$ cat config.mk
export PLATFORM = ihp-sg13g2
export DESIGN_NAME = conv1d_par_stream_flat
export DESIGN_NICKNAME = d
export VERILOG_FILES = /design/src/rtl/conv_pkg.sv /design/src/rtl/conv1d_par_stream_if.sv /design/src/rtl/conv_mac_lane.sv /design/src/rtl/conv1d_par_stream.sv /design/src/flat_wrapper.sv
export SDC_FILE = /design/constraint.sdc
export NUM_CORES = 1
export LEC_CHECK = 0
export BUFFER_PORTS_ARGS = -buffer_cell sg13g2_buf_1
export CAP_MARGIN = 20
export CORE_MARGIN = 20
export CORE_UTILIZATION = 30
export CTS_CLUSTER_DIAMETER = 120
export CTS_CLUSTER_SIZE = 7
export DETAILED_ROUTE_END_ITERATION = 10
export HOLD_SLACK_MARGIN = 0.06
export MAX_ROUTING_LAYER = Metal4
export PLACE_DENSITY_LB_ADDON = 0.08
export SLEW_MARGIN = 20
export SYNTH_ARGS = -nofsm -noshare
export SYNTH_HDL_FRONTEND = slang
export SYNTH_SLANG_ARGS = --single-unit
$ cat constraint.sdc
create_clock -name clk -period 5.1 [get_ports clk]
set_input_delay 0.765 -clock clk [delete_from_list [all_inputs] [get_ports clk]]
set_output_delay 0.765 -clock clk [all_outputs]
set_load 0.005 [all_outputs]
$ cat src/rtl/conv_pkg.sv
// Shared types and helpers for the parallel 1-D convolution block.
// Holds the control states and a width-parameterised signed saturation.
package conv_pkg;

    typedef enum logic [1:0] {
        LOAD_F  = 2'd0,
        LOAD_X  = 2'd1,
        COMPUTE = 2'd2,
        DRAIN   = 2'd3
    } state_t;

    localparam int SAT_W = 64;

    // Clamp a wide signed value into the signed range of a w-bit word (w <= 32).
    function automatic logic signed [SAT_W-1:0] sat_w(input logic signed [SAT_W-1:0] v,
                                                      input int w);
        logic signed [SAT_W-1:0] hi;
        logic signed [SAT_W-1:0] lo;
        hi = (64'sd1 <<< (w - 1)) - 64'sd1;
        lo = -(64'sd1 <<< (w - 1));
        if (v > hi) return hi;
        if (v < lo) return lo;
        return v;
    endfunction

endpackage

$ cat src/rtl/conv1d_par_stream_if.sv
// Stream bundle for the convolution block: filter in, samples in, results out.
// Handshake: a word moves on a rising edge where valid and ready are both 1; ready never
// depends combinationally on the same stream's valid, and a sender holds data while stalled.
interface conv1d_par_stream_if #(parameter int WIDTH = 8);
    logic signed [WIDTH-1:0] s_data_in_f;
    logic                    s_valid_f;
    logic                    s_ready_f;
    logic signed [WIDTH-1:0] s_data_in_x;
    logic                    s_valid_x;
    logic                    s_ready_x;
    logic signed [WIDTH-1:0] m_data_out_y;
    logic                    m_valid_y;
    logic                    m_ready_y;

    modport slave (
        input  s_data_in_f, s_valid_f, s_data_in_x, s_valid_x, m_ready_y,
        output s_ready_f, s_ready_x, m_data_out_y, m_valid_y
    );

    modport master (
        output s_data_in_f, s_valid_f, s_data_in_x, s_valid_x, m_ready_y,
        input  s_ready_f, s_ready_x, m_data_out_y, m_valid_y
    );
endinterface

$ cat src/rtl/conv_mac_lane.sv
// One multiply-accumulate lane: the product and every running sum saturate to WIDTH bits.
// clr wins over en so the accumulator can restart in the same cycle its result is taken.
module conv_mac_lane
    import conv_pkg::*;
#(
    parameter int WIDTH = 8
) (
    input  logic                    clk,
    input  logic                    reset,
    input  logic                    en,
    input  logic                    clr,
    input  logic signed [WIDTH-1:0] x_in,
    input  logic signed [WIDTH-1:0] f_in,
    output logic signed [WIDTH-1:0] acc
);
    logic signed [2*WIDTH-1:0] x_ext;
    logic signed [2*WIDTH-1:0] f_ext;
    logic signed [2*WIDTH-1:0] prod;
    logic signed [SAT_W-1:0]   prod_sat;
    logic signed [WIDTH-1:0]   acc_q, acc_d;

    always_comb begin
        x_ext    = {{WIDTH{x_in[WIDTH-1]}}, x_in};
        f_ext    = {{WIDTH{f_in[WIDTH-1]}}, f_in};
        prod     = x_ext * f_ext;
        prod_sat = sat_w({{(SAT_W-2*WIDTH){prod[2*WIDTH-1]}}, prod}, WIDTH);
        acc_d    = acc_q;
        if (clr) begin
            acc_d = '0;
        end else if (en) begin
            acc_d = WIDTH'(sat_w({{(SAT_W-WIDTH){acc_q[WIDTH-1]}}, acc_q} + prod_sat, WIDTH));
        end
    end

    always_ff @(posedge clk) begin
        if (reset) acc_q <= '0;
        else       acc_q <= acc_d;
    end

    assign acc = acc_q;
endmodule

$ cat src/rtl/conv1d_par_stream.sv
// Parallel-lane 1-D convolution: filter loaded once, then each input vector is convolved
// P outputs at a time (LENF+1 cycles per group) and results stream out in index order.
module conv1d_par_stream
    import conv_pkg::*;
#(
    parameter int WIDTH = 8,
    parameter int LENX  = 8,
    parameter int LENF  = 4,
    parameter int P     = 2,
    parameter int RELU  = 1
) (
    input  logic               clk,
    input  logic               reset,
    conv1d_par_stream_if.slave bus,
    output state_t             dbg_state
);
    localparam int SIZE = LENX - LENF + 1;
    localparam int G    = (SIZE + P - 1) / P;
    localparam int CW   = $clog2(LENX + 2);

    typedef logic [CW-1:0]           cnt_t;
    typedef logic signed [WIDTH-1:0] word_t;

    localparam cnt_t ONE     = cnt_t'(1);
    localparam cnt_t LAST_F  = cnt_t'(LENF - 1);
    localparam cnt_t LAST_X  = cnt_t'(LENX - 1);
    localparam cnt_t STEP_WR = cnt_t'(LENF);
    localparam cnt_t LAST_G  = cnt_t'(G - 1);
    localparam cnt_t LAST_Y  = cnt_t'(SIZE - 1);
    localparam cnt_t SIZE_C  = cnt_t'(SIZE);

    state_t state_q, state_d;
    cnt_t   load_cnt_q, load_cnt_d;
    cnt_t   step_q, step_d;
    cnt_t   grp_q, grp_d;
    cnt_t   wr_cnt_q, wr_cnt_d;
    cnt_t   rd_ptr_q, rd_ptr_d;
    word_t  f_mem_q [LENF];
    word_t  f_mem_d [LENF];
    word_t  x_mem_q [LENX];
    word_t  x_mem_d [LENX];
    word_t  y_mem_q [SIZE];
    word_t  y_mem_d [SIZE];

    int             base;
    logic [P-1:0]   lane_live;
    logic [P-1:0]   lane_en;
    logic           lane_clr;
    word_t          lane_f;
    word_t          lane_x   [P];
    word_t          lane_acc [P];
    word_t          y_data;
    logic           f_fire, x_fire, y_fire;

    assign bus.s_ready_f    = (state_q == LOAD_F);
    assign bus.s_ready_x    = (state_q == LOAD_X);
    assign bus.m_valid_y    = (rd_ptr_q < wr_cnt_q);
    assign bus.m_data_out_y = y_data;
    assign dbg_state        = state_q;

    assign f_fire = bus.s_valid_f && bus.s_ready_f;
    assign x_fire = bus.s_valid_x && bus.s_ready_x;
    assign y_fire = bus.m_valid_y && bus.m_ready_y;

    // Lane i of group g works on output g*P+i; lanes past the last output stay idle.
    always_comb begin
        base   = int'(grp_q) * P;
        lane_f = '0;
        for (int j = 0; j < LENF; j++) begin
            if (cnt_t'(j) == step_q) lane_f = f_mem_q[j];
        end
        for (int i = 0; i < P; i++) begin
            lane_live[i] = (base + i) < SIZE;
            lane_en[i]   = (state_q == COMPUTE) && (step_q != STEP_WR) && lane_live[i];
            lane_x[i]    = '0;
            for (int k = 0; k < LENX; k++) begin
                if (k == base + i + int'(step_q)) lane_x[i] = x_mem_q[k];
            end
        end
    end

    for (genvar gi = 0; gi < P; gi++) begin : g_lane
        conv_mac_lane #(.WIDTH(WIDTH)) u_lane (
            .clk   (clk),
            .reset (reset),
            .en    (lane_en[gi]),
            .clr   (lane_clr),
            .x_in  (lane_x[gi]),
            .f_in  (lane_f),
            .acc   (lane_acc[gi])
        );
    end

    always_comb begin
        y_data = '0;
        for (int k = 0; k < SIZE; k++) begin
            if (cnt_t'(k) == rd_ptr_q) y_data = y_mem_q[k];
        end
    end

    always_comb begin
        state_d    = state_q;
        load_cnt_d = load_cnt_q;
        step_d     = step_q;
        grp_d      = grp_q;
        wr_cnt_d   = wr_cnt_q;
        rd_ptr_d   = rd_ptr_q;
        f_mem_d    = f_mem_q;
        x_mem_d    = x_mem_q;
        y_mem_d    = y_mem_q;
        lane_clr   = 1'b0;
        case (state_q)
            LOAD_F: if (f_fire) begin
                for (int k = 0; k < LENF; k++) begin
                    if (cnt_t'(k) == load_cnt_q) f_mem_d[k] = bus.s_data_in_f;
                end
                if (load_cnt_q == LAST_F) begin
                    load_cnt_d = '0;
                    state_d    = LOAD_X;
                end else begin
                    load_cnt_d = load_cnt_q + ONE;
                end
            end
            LOAD_X: if (x_fire) begin
                for (int k = 0; k < LENX; k++) begin
                    if (cnt_t'(k) == load_cnt_q) x_mem_d[k] = bus.s_data_in_x;
                end
                if (load_cnt_q == LAST_X) begin
                    load_cnt_d = '0;
                    step_d     = '0;
                    grp_d      = '0;
                    state_d    = COMPUTE;
                end else begin
                    load_cnt_d = load_cnt_q + ONE;
                end
            end
            COMPUTE: begin
                if (step_q != STEP_WR) begin
                    step_d = step_q + ONE;
                end else begin
                    // Write cycle: store lane sums (ReLU applied only here) and restart lanes.
                    step_d   = '0;
                    lane_clr = 1'b1;
                    for (int i = 0; i < P; i++) begin
                        for (int k = 0; k < SIZE; k++) begin
                            if (lane_live[i] && k == base + i) begin
                                y_mem_d[k] = (RELU != 0 && lane_acc[i] < 0) ? '0 : lane_acc[i];
                            end
                        end
                    end
                    wr_cnt_d = (base + P >= SIZE) ? SIZE_C : cnt_t'(base + P);
                    if (grp_q == LAST_G) state_d = DRAIN;
                    else                 grp_d   = grp_q + ONE;
                end
            end
            DRAIN:   ;
            default: state_d = LOAD_F;
        endcase
        // The last result can only be readable in DRAIN, so its transfer ends the vector.
        if (y_fire) begin
            if (rd_ptr_q == LAST_Y) begin
                rd_ptr_d = '0;
                wr_cnt_d = '0;
                state_d  = LOAD_X;
            end else begin
                rd_ptr_d = rd_ptr_q + ONE;
            end
        end
    end

    always_ff @(posedge clk) begin
        if (reset) begin
            state_q    <= LOAD_F;
            load_cnt_q <= '0;
            step_q     <= '0;
            grp_q      <= '0;
            wr_cnt_q   <= '0;
            rd_ptr_q   <= '0;
            for (int k = 0; k < LENF; k++) f_mem_q[k] <= '0;
            for (int k = 0; k < LENX; k++) x_mem_q[k] <= '0;
            for (int k = 0; k < SIZE; k++) y_mem_q[k] <= '0;
        end else begin
            state_q    <= state_d;
            load_cnt_q <= load_cnt_d;
            step_q     <= step_d;
            grp_q      <= grp_d;
            wr_cnt_q   <= wr_cnt_d;
            rd_ptr_q   <= rd_ptr_d;
            f_mem_q    <= f_mem_d;
            x_mem_q    <= x_mem_d;
            y_mem_q    <= y_mem_d;
        end
    end
endmodule

$ cat src/flat_wrapper.sv
// flat-port wrapper written by rule: the top's interface ports become plain ports
module conv1d_par_stream_flat import conv_pkg::*;
#(
    parameter int WIDTH = 8,
    parameter int LENX  = 8,
    parameter int LENF  = 4,
    parameter int P     = 2,
    parameter int RELU  = 1
)
  (clk, reset, dbg_state, bus_s_data_in_f, bus_s_valid_f, bus_s_data_in_x, bus_s_valid_x, bus_m_ready_y, bus_s_ready_f, bus_s_ready_x, bus_m_data_out_y, bus_m_valid_y);
  conv1d_par_stream_if #(.WIDTH(WIDTH)) bus_i ();
  input  logic clk;
  input  logic reset;
  output state_t dbg_state;
  input wire logic [$bits(bus_i.s_data_in_f)-1:0] bus_s_data_in_f;
  input wire logic [$bits(bus_i.s_valid_f)-1:0] bus_s_valid_f;
  input wire logic [$bits(bus_i.s_data_in_x)-1:0] bus_s_data_in_x;
  input wire logic [$bits(bus_i.s_valid_x)-1:0] bus_s_valid_x;
  input wire logic [$bits(bus_i.m_ready_y)-1:0] bus_m_ready_y;
  output wire logic [$bits(bus_i.s_ready_f)-1:0] bus_s_ready_f;
  output wire logic [$bits(bus_i.s_ready_x)-1:0] bus_s_ready_x;
  output wire logic [$bits(bus_i.m_data_out_y)-1:0] bus_m_data_out_y;
  output wire logic [$bits(bus_i.m_valid_y)-1:0] bus_m_valid_y;
  assign bus_i.s_data_in_f = bus_s_data_in_f;
  assign bus_i.s_valid_f = bus_s_valid_f;
  assign bus_i.s_data_in_x = bus_s_data_in_x;
  assign bus_i.s_valid_x = bus_s_valid_x;
  assign bus_i.m_ready_y = bus_m_ready_y;
  assign bus_s_ready_f = bus_i.s_ready_f;
  assign bus_s_ready_x = bus_i.s_ready_x;
  assign bus_m_data_out_y = bus_i.m_data_out_y;
  assign bus_m_valid_y = bus_i.m_valid_y;
  conv1d_par_stream #(.WIDTH(WIDTH), .LENX(LENX), .LENF(LENF), .P(P), .RELU(RELU)) u_core (.clk(clk), .reset(reset), .bus(bus_i), .dbg_state(dbg_state));
endmodule
==> metrics.csv, run 1 <==
metric;value;unit
setup_viol;10;
peakVddDrop;2.07;mV
worstPathRequired;5.27;ns
layout_common_cells;buf_1 (834), nand2_1 (410), a21oi_1 (268), nor2_1 (234), o21ai_1 (212);
cts_buffers;49;
violations;fanout limit, setup timing;
yosys_warnings;1;
drv_cap;0;
htree_num_levels;5;
path_class;reg2reg;
drive_gt1_share;8.48;%
grt.total_usage;11.8;%
diodes;0;
tns;-2.15;ns
hold_path_class;reg2reg;
globalRouteOverflowTotal;0;
synth-seq-cells;169;
leakage;4360;nW
synth.cell_area;33700;um^2
path_max_fanout;8;
power_density;99.9;nW/um^2
first_global_vias;21400;
vias;21100;
start_util;30.6;%
die_w;375;um
io_buffers;32;
fmax;185;MHz
taps;0;
wl_per_cell;25.6;um
antenna_found_initial;0;
power;0.00428;W
netlist_instances;2746;
crit_path_frequent_cell;buf_2;
status;finished with violations;
cts.sinks;169;
fp.coreArea;110000;um^2
seq_area_frac_synth;24.6;%
drt_first_pass_iters;5;
hpwl;77300;um
finalNetCount;3671;
cpMaxStageDelayCell;a221oi_1;
fp.dieH;375;um
worst_pin_slew;0.775;ns
min_period;5.39;ns
hold_buffers;0;
relSlewSlack;69.1;%
slowest_delay;0.25;ns
drc;0;
clock_skew;0.0149;ns
hold_violations;0;
num_rows;87;
fin_util;39.0;%
die-area;141000;um^2
endpoint_kind;flop;
startpoint_type;flop;
grt_first_pass_wirelength;144000;um
yosysUniqueCellTypes;38;
synth_flop_cell;dfrbpq_1;
cts_tree;done;
maxSlewViolCount;0;
insertion_delay;0.30;ns
drt_wl_total;93500;um
worst_hold_slack;0.294;ns
ioPinCount;34;
drv_fanout;1;
worstPathArrival;5.57;ns
ant_nets;0;
gp_congestion;0.601;
drtIter0Drc;928;
area_delta_synth_final;27.3;%
cts_buffer_depth;3;
clockRootBuffer;buf_16;
rsz0062_at_grt;yes;
layout_commonest_cell;buf_1;
finalWorstSetupSlack;-0.292;ns
viasPerCell;5.77;
post_synth.cell_area_avg;12.3;um^2
grt_max_degree;17;
min_period_over_period;106;%
clk_pin_slew;0.02;ns
## cell type report
cell class | instances | area (um^2)
clock buffers | 49 | 2220
tie cells | 170 | 1230
clock inverters | 9 | 49.0
flip-flops and latches | 169 | 8290
multi-input cells | 2192 | 22400
inverters | 52 | 285
fillers | 7334 | 67200
repair buffers | 1016 | 8420
## worst max-delay path, delay by kind of cell (launching register included)
family	cells	cell delay (ns)
DFF	1	0.20
buffers and inverters	16	1.72
and+or+nand+nor	13	1.37
xor gates and xnor gates	2	0.33
AOI/OAI and AO/OA	14	1.62
## logic make-up (layout without fill, tap and decap cells)
kind of cell           after synthesis  count (layout)  share of synthesized area (%)
AND/OR/NAND/NOR                   1207            1207                           30.4
flip-flops                         169             169                           24.6
other                                2             170                         0.0431
XOR/XNOR                           217             217                           9.36
AO/OA/AOI/OAI                      688             688                           20.6
multiplexers                        80              80                           5.20
buffers and inverters              383            1126                           9.72
## through the flow
stage,instances,instance area (um^2),setup slack (ns)
6_report,3657,42900,-0.292
5_1_grt,3657,42900,-0.720
2_1_floorplan,2914,34900,0.239
4_1_cts,3612,42200,-0.0913
3_5_place_dp,3464,39100,-0.331
3_3_place_gp,3464,39100,-0.351
## metal layers
metal,track usage (%),wire length [um],vias to the layer above
Metal5,-,0,-
Metal4,0.381,2730,0
Metal3,14.3,43000,394
Metal2,20.0,47800,9602
Metal1,-,-,11100
## repair_timing
item | CTS | global route
pin swaps | 67 | 87
gates resized for setup | 44 | 50
endpoints found under the setup margin | 16 | 16
setup buffers | 92 | 53
## power breakdown
part,switching (W),internal (W)
clock,0.000533,0.00140
combinational,0.000307,0.000221
sequential,0.00000514,0.00181
total,0.000845,0.00343
## synthesized netlist by cell type (54+ instances only)
cell | number | area share [%]
and2_1 | 84 | 2.3
a22oi_1 | 56 | 1.8
a21oi_1 | 286 | 7.7
nand2_1 | 418 | 9.0
nor2b_1 | 69 | 1.9
xnor2_1 | 161 | 6.9
a221oi_1 | 54 | 2.3
xor2_1 | 56 | 2.4
o21ai_1 | 212 | 5.7
mux2_1 | 65 | 3.5
dfrbpq_1 | 169 | 25
a21o_1 | 71 | 2.7
nand2b_1 | 54 | 1.5
nor3_1 | 58 | 1.6
buf_1 | 228 | 4.9
buf_2 | 63 | 1.7
nand3_1 | 107 | 2.9
nor2_1 | 240 | 5.2
## final timing paths
path	from	end	slack [ns]	cells past startpoint
max	u_core.step_q[3]	u_core.g_lane[1].u_lane.acc[4]	-0.29	45
min reg2reg	u_core.rd_ptr_q[3]	u_core.rd_ptr_q[3]	0.29	2
max reg2reg	u_core.step_q[3]	u_core.g_lane[1].u_lane.acc[4]	-0.29	45
min	u_core.rd_ptr_q[3]	u_core.rd_ptr_q[3]	0.29	2
## registers in the layout, indices dropped and copies added (netlist names)
register                  cells
u_core.dbg_state              2
u_core.f_mem_q               32
u_core.g_lane.u_lane.acc     16
u_core.grp_q                  4
u_core.load_cnt_q             4
u_core.rd_ptr_q               4
u_core.step_q                 4
u_core.wr_cnt_q               4
u_core.x_mem_q               64
u_core.y_mem_q               35
(Power assumes the default switching activity.)
==> run 2, diff against run 1 <==
--- a/config.mk
+++ b/config.mk
@@ -18,4 +18,5 @@
 export SLEW_MARGIN = 20
 export SYNTH_ARGS = -nofsm -noshare
 export SYNTH_HDL_FRONTEND = slang
+export SYNTH_HIERARCHICAL = 1
 export SYNTH_SLANG_ARGS = --single-unit
==> run 2 against run 1 <==
The flow finishes with violations (fanout limit). Design area down 8.1%. Highest routed layer unchanged. Critical path depth decreased by 8. Sequential power about the same. First-iteration DRC count decreased by 2.7%. Utilization is 3.1 points lower. Cell count down 12%. Clock power hardly changed. Global-route usage fell by 1.4 points. Hold slack about the same. Clock skew down 0.0012 ns.
==> metrics.csv, run 2 <==
metric;value;unit
status;finished with violations;
violations;fanout limit;
min_period;4.95;ns
endpoint_kind;flop;
drc;0;
drt_wl_total;83900;um
area_delta_synth_final;17.3;%
clockPowerShare;45.1;%
yosysUniqueCellTypes;43;
clockRootBuffer;buf_16;
antenna_found_initial;0;
ant_nets;0;
viasPerCell;6.07;
clock_skew;0.0138;ns
worstPathRequired;5.28;ns
vias;19600;
cts.sinks;169;
path_class;reg2reg;
cp_num_buf_inv;9;
fp.dieH;375;um
drv_cap;0;
grt_max_degree;17;
peakVddDrop;3.07;mV
power_density;109;nW/um^2
ioPinCount;34;
place_inst;3019;
drive_gt1_share;8.44;%
synth-seq-cells;169;
drtIter0Drc;903;
diodes;0;
worst_pin_slew;0.536;ns
die_w;375;um
cts_tree;done;
swShare;20.5;%
fmax;202;MHz
worstHoldStart;u_core/y_mem_q[18];
hold_violations;0;
leakage;4540;nW
rsz0062_at_grt;yes;
synth.area.top_cells;dfrbpq_1 (25%), nand2_1 (9.3%), o21ai_1 (7.2%);
p_sw;0.000881;W
timing.rr.start;u_core/grp_q[1];
seq_area_frac_synth;24.7;%
insertion_delay;0.30;ns
globalRouteOverflowTotal;0;
layout_commonest_cell;nand2_1;
synth.largest_area_cell;dfrbpq_1;
relSlewSlack;78.6;%
clk_pin_slew;0.02;ns
drt_first_pass_iters;4;
post_synth.cell_area_avg;12.4;um^2
reg_top3;u_core/x_mem_q x64, u_core/y_mem_q x35, u_core/f_mem_q x32;
power_frac_comb;12.3;%
synth_common_cells;nand2_1 (430), o21ai_1 (268), a21oi_1 (257);
htree_num_levels;5;
grt.total_usage;10.4;%
largest_register;u_core/x_mem_q;
tns;0;ns
fp.coreArea;110000;um^2
cts_buffer_depth;3;
crit_path_frequent_cell;buf_2;
hold_buffers;0;
worstPathArrival;5.13;ns
fillers;7409;
gp_congestion;0.595;
first_global_vias;19700;
io_buffers;32;
grt_first_pass_wirelength;130000;um
seqPwrFrac;42.6;%
slowest_delay;0.27;ns
yosys_warnings;6;
setup_viol;0;
min_period_over_period;97.1;%
synth.cell_area;33600;um^2
cp-startpoint;u_core/grp_q[1];
path_max_fanout;7;
taps;0;
netlist_instances;2712;
drv_fanout;1;
p_int;0.00342;W
hpwl;67200;um
largest_register_ff_count;64;
startpoint_type;flop;
hold_path_class;reg2reg;
start_util;30.6;%
finalNetCount;3247;
cp_top_family;compound AO/OA/AOI/OAI gates;
yosysMostFrequentCell;nand2_1;
num_rows;87;
maxSlewViolCount;0;
layout_common_cells;nand2_1 (417), buf_1 (407), o21ai_1 (268), a21oi_1 (252), tiehi (169);
cts_buffers;49;
die-area;140000;um^2
synth_top_area_share;24.7;%
synth_flop_cell;dfrbpq_1;
cpMaxStageDelayCell;a221oi_1;
layout.cells.non_filler;3233;
wl_per_cell;26.0;um
## run 2: cell types whose count changed in the layout (fill, tap and decap cells not counted), moves of 22 or more
cell,delta
nor2_1,-89
buf_1,-427
a22oi_1,+29
buf_2,-44
nor3_1,+22
inv_1,+40
o21ai_1,+56
nand3_1,-33
nand2b_1,+43
## run 2: routing by layer
metal	wire (um)	GRT usage, %	vias to the layer above
Metal5	0	-	-
Metal3	37500	12.5	389
Metal2	44200	18.2	8939
Metal4	2210	0	0
Metal1	-	-	10300
## run 2: repair_timing
action | in CTS | in global routing
setup buffers | 19 | 141
gates resized for setup | 8 | 116
pin swaps | 17 | 154
endpoints found under the setup margin | 16 | 16
## run 2: cells by family after synthesis
group           Yosys count  share of synthesized area (%)
other cells               4                         0.0864
mux                      83                           5.26
flops                   169                           24.7
buf+inv                 325                           8.67
compound gates          720                           21.4
simple gates           1195                           30.6
xor+xnor                216                           9.34
## run 2: cell type report
| class | instances | area (um^2) | share of cell area (%) |
|---|---|---|---|
| multi-input cells | 2214 | 22600 | 57.3 |
| flip-flops and latches | 169 | 8290 | 21.1 |
| repair buffers | 526 | 4480 | 11.4 |
| clock buffers | 49 | 2220 | 5.64 |
| tie cells | 170 | 1230 | 3.13 |
| inverters | 96 | 535 | 1.36 |
| clock inverters | 9 | 49.0 | 0.124 |
## run 2: worst paths after layout
check	to	slack, ns	cells after the start
worst max-delay path	u_core/g_lane[0].u_lane/acc[0]	0.15	37
worst min-delay path	u_core/y_mem_q[18]	0.29	2
worst max register to register	u_core/g_lane[0].u_lane/acc[0]	0.15	37
worst min register to register	u_core/y_mem_q[18]	0.29	2
## run 2: power groups by stage
stage	clock (W)	sequential (W)	combinational (W)
6_report	0.00194	0.00183	0.000528
5_1_grt	0.00203	0.00184	0.000590
4_1_cts	0.00197	0.00183	0.000502
3_5_place_dp	0	0.00185	0.000496
3_3_place_gp	0	0.00185	0.000493
2_1_floorplan	0	0.00184	0.000383
## run 2: stage by stage
stage          utilization (%)  cell area [um^2]  setup slack, ns  power, W  hold WS, ns
2_1_floorplan                -             34800            0.481   0.00222        0.273
3_3_place_gp              32.2             35400           -0.269   0.00234        0.284
3_5_place_dp              32.2             35400           -0.258   0.00234        0.288
4_1_cts                   34.5             37900          0.00875   0.00431        0.294
5_1_grt                   35.9             39400           -0.179   0.00445        0.311
6_report                  35.9             39400            0.148   0.00431        0.295
## run 2: tightest hold or removal path, delay by kind of cell, from the launching register on
kind	cells	cell delay, ns
compound gates	1	0.05
simple gates	1	0.03
flops	1	0.17
==> run 3, diff against run 2 <==
==> constraint.sdc (replaced) <==
create_clock -name clk -period 5.1 [get_ports clk]
set_input_delay 1.275 -clock clk [delete_from_list [all_inputs] [get_ports clk]]
set_output_delay 1.275 -clock clk [all_outputs]
set_load 0.005 [all_outputs]
==> run 3 against run 2 <==
Largest cell class unchanged. Sequential cell count is the same. Via count hardly changed. The run still ends with fanout limit unresolved. Cell count rose by 0.19%.
==> metrics.csv, run 3 (synthesis results as in run 2) <==
metric;value;unit
status;finished with violations;
violations;fanout limit;
cp_num_buf_inv;10;
clock_skew;0.0143;ns
hpwl;66900;um
cp-startpoint;u_core/grp_q[1];
viasPerCell;6.06;
drt_wl_total;83300;um
worst_pin_slew;0.550;ns
taps;0;
rrSetupSlack;0.27;ns
relSlewSlack;78.1;%
cts.sinks;169;
drt_first_pass_iters;5;
globalRouteOverflowTotal;0;
ioPinCount;34;
p_sw;0.000874;W
dpl_cell_area;35400;um^2
largest_register;u_core/x_mem_q;
fin_area;39500;um^2
place_ws;-0.234;ns
die-area;140000;um^2
drive_gt1_share;9.32;%
cts_buffer_depth;3;
clk_pin_slew;0.02;ns
hold_violations;0;
grt_max_degree;17;
fp.dieH;375;um
min_period;4.83;ns
cp_top_family;compound AO/OA/AOI/OAI gates;
htree_num_levels;5;
startpoint_type;flop;
worstReg2RegEnd;u_core/g_lane[1].u_lane/acc[1];
maxSlewViolCount;0;
cts_tree;done;
cpMaxStageDelayCell;dfrbpq_2;
path_max_fanout;8;
drv_cap;0;
first_global_vias;19500;
endpoint_kind;flop;
reg_top3;u_core/x_mem_q x64, u_core/y_mem_q x35, u_core/f_mem_q x32;
layout_commonest_cell;nand2_1;
path_class;reg2reg;
power;0.00430;W
drv_fanout;1;
drtIter0Drc;841;
hold_buffers;0;
vias;19600;
die_w;375;um
drc;0;
layout_common_cells;nand2_1 (414), buf_1 (397), o21ai_1 (268), a21oi_1 (251), tiehi (169);
power_density;109;nW/um^2
grt.total_usage;10.3;%
endpoint;u_core/g_lane[1].u_lane/acc[1];
num_rows;87;
antenna_found_initial;0;
diodes;0;
min_period_over_period;94.8;%
peakVddDrop;1.91;mV
clockRootBuffer;buf_16;
start_util;30.6;%
grt_first_pass_wirelength;128000;um
worst-path-stages;37;
finalNetCount;3253;
io_buffers;32;
r2r_cells;37;
fp.coreArea;110000;um^2
gp_congestion;0.593;
power_frac_comb;12.4;%
slowest_delay;0.20;ns
fmax;207;MHz
timing.rr.start;u_core/grp_q[1];
p_int;0.00342;W
leakage;4530;nW
area_delta_synth_final;17.7;%
worstPathArrival;5.00;ns
worstPathRequired;5.27;ns
cts_buffers;49;
ant_nets;0;
swShare;20.3;%
finalWorstSetupSlack;0.266;ns
largest_register_ff_count;64;
hold_path_class;reg2reg;
insertion_delay;0.30;ns
wl_per_cell;25.7;um
rsz0062_at_grt;yes;
seqPwrFrac;42.6;%
clockPowerShare;45.0;%
setup_viol;0;
==> run 3: power by group through the flow <==
stage | clock [W] | combinational [W] | sequential [W]
after detailed placement | 0 | 0.000496 | 0.00185
after CTS | 0.00196 | 0.000499 | 0.00183
after global routing | 0.00202 | 0.000594 | 0.00183
after floorplan | 0 | 0.000383 | 0.00184
final | 0.00194 | 0.000532 | 0.00183
after global placement | 0 | 0.000493 | 0.00185
==> run 3: timing repair <==
| action | CTS | global route |
|---|---|---|
| setup buffers | 12 | 149 |
| cloned | 0 | 0 |
| setup endpoints to repair | 15 | 16 |
| gates resized for setup | 5 | 141 |
| pin swaps | 13 | 162 |
==> run 3: final cells by class <==
class,instances,area (um^2)
clock inverters,9,49.0
inverters,96,533
clock buffers,49,2220
tie cells,170,1230
fillers,7415,70300
flip-flops and latches,169,8290
multi-input cells,2214,22600
repair buffers,532,4580
==> run 3: worst min path at each step <==
stage,from,end,slack (ns),cells after the start
6_report,u_core/f_mem_q[8],u_core/f_mem_q[8],0.29,2
3_3_place_gp,u_core/y_mem_q[18],u_core/y_mem_q[18],0.28,2
5_1_grt,u_core/f_mem_q[15],u_core/f_mem_q[15],0.31,2
2_1_floorplan,u_core/y_mem_q[17],u_core/y_mem_q[17],0.27,2
3_5_place_dp,u_core/y_mem_q[14],u_core/y_mem_q[14],0.29,2
4_1_cts,u_core/y_mem_q[14],u_core/y_mem_q[14],0.29,2
==> run 3: metal layers <==
| metal | wire length (um) | track usage (%) | vias up |
|---|---|---|---|
| Metal5 | 0 | - | - |
| Metal2 | 44400 | 18.0 | 8961 |
| Metal3 | 37100 | 12.3 | 334 |
| Metal4 | 1820 | 0.0536 | 0 |
| Metal1 | - | - | 10300 |
==> run 3: through the flow <==
| stage | cells | utilization (%) | hold slack (ns) | TNS [ns] |
|---|---|---|---|---|
| 6_report | 3239 | 36.0 | 0.295 | 0 |
| 2_1_floorplan | 2878 | - | 0.273 | 0 |
| 5_1_grt | 3239 | 36.0 | 0.308 | -1.00 |
| 3_3_place_gp | 3020 | 32.2 | 0.283 | -1.90 |
| 4_1_cts | 3090 | 34.4 | 0.294 | -0.00553 |
| 3_5_place_dp | 3020 | 32.2 | 0.288 | -2.17 |
==> run 3: worst min-delay path, delay by kind of cell (launching register included) <==
kind / cells / cell delay, ns
AO/OA/AOI/OAI: 1 / 0.05
flip-flops: 1 / 0.17
AND/OR/NAND/NOR: 1 / 0.04
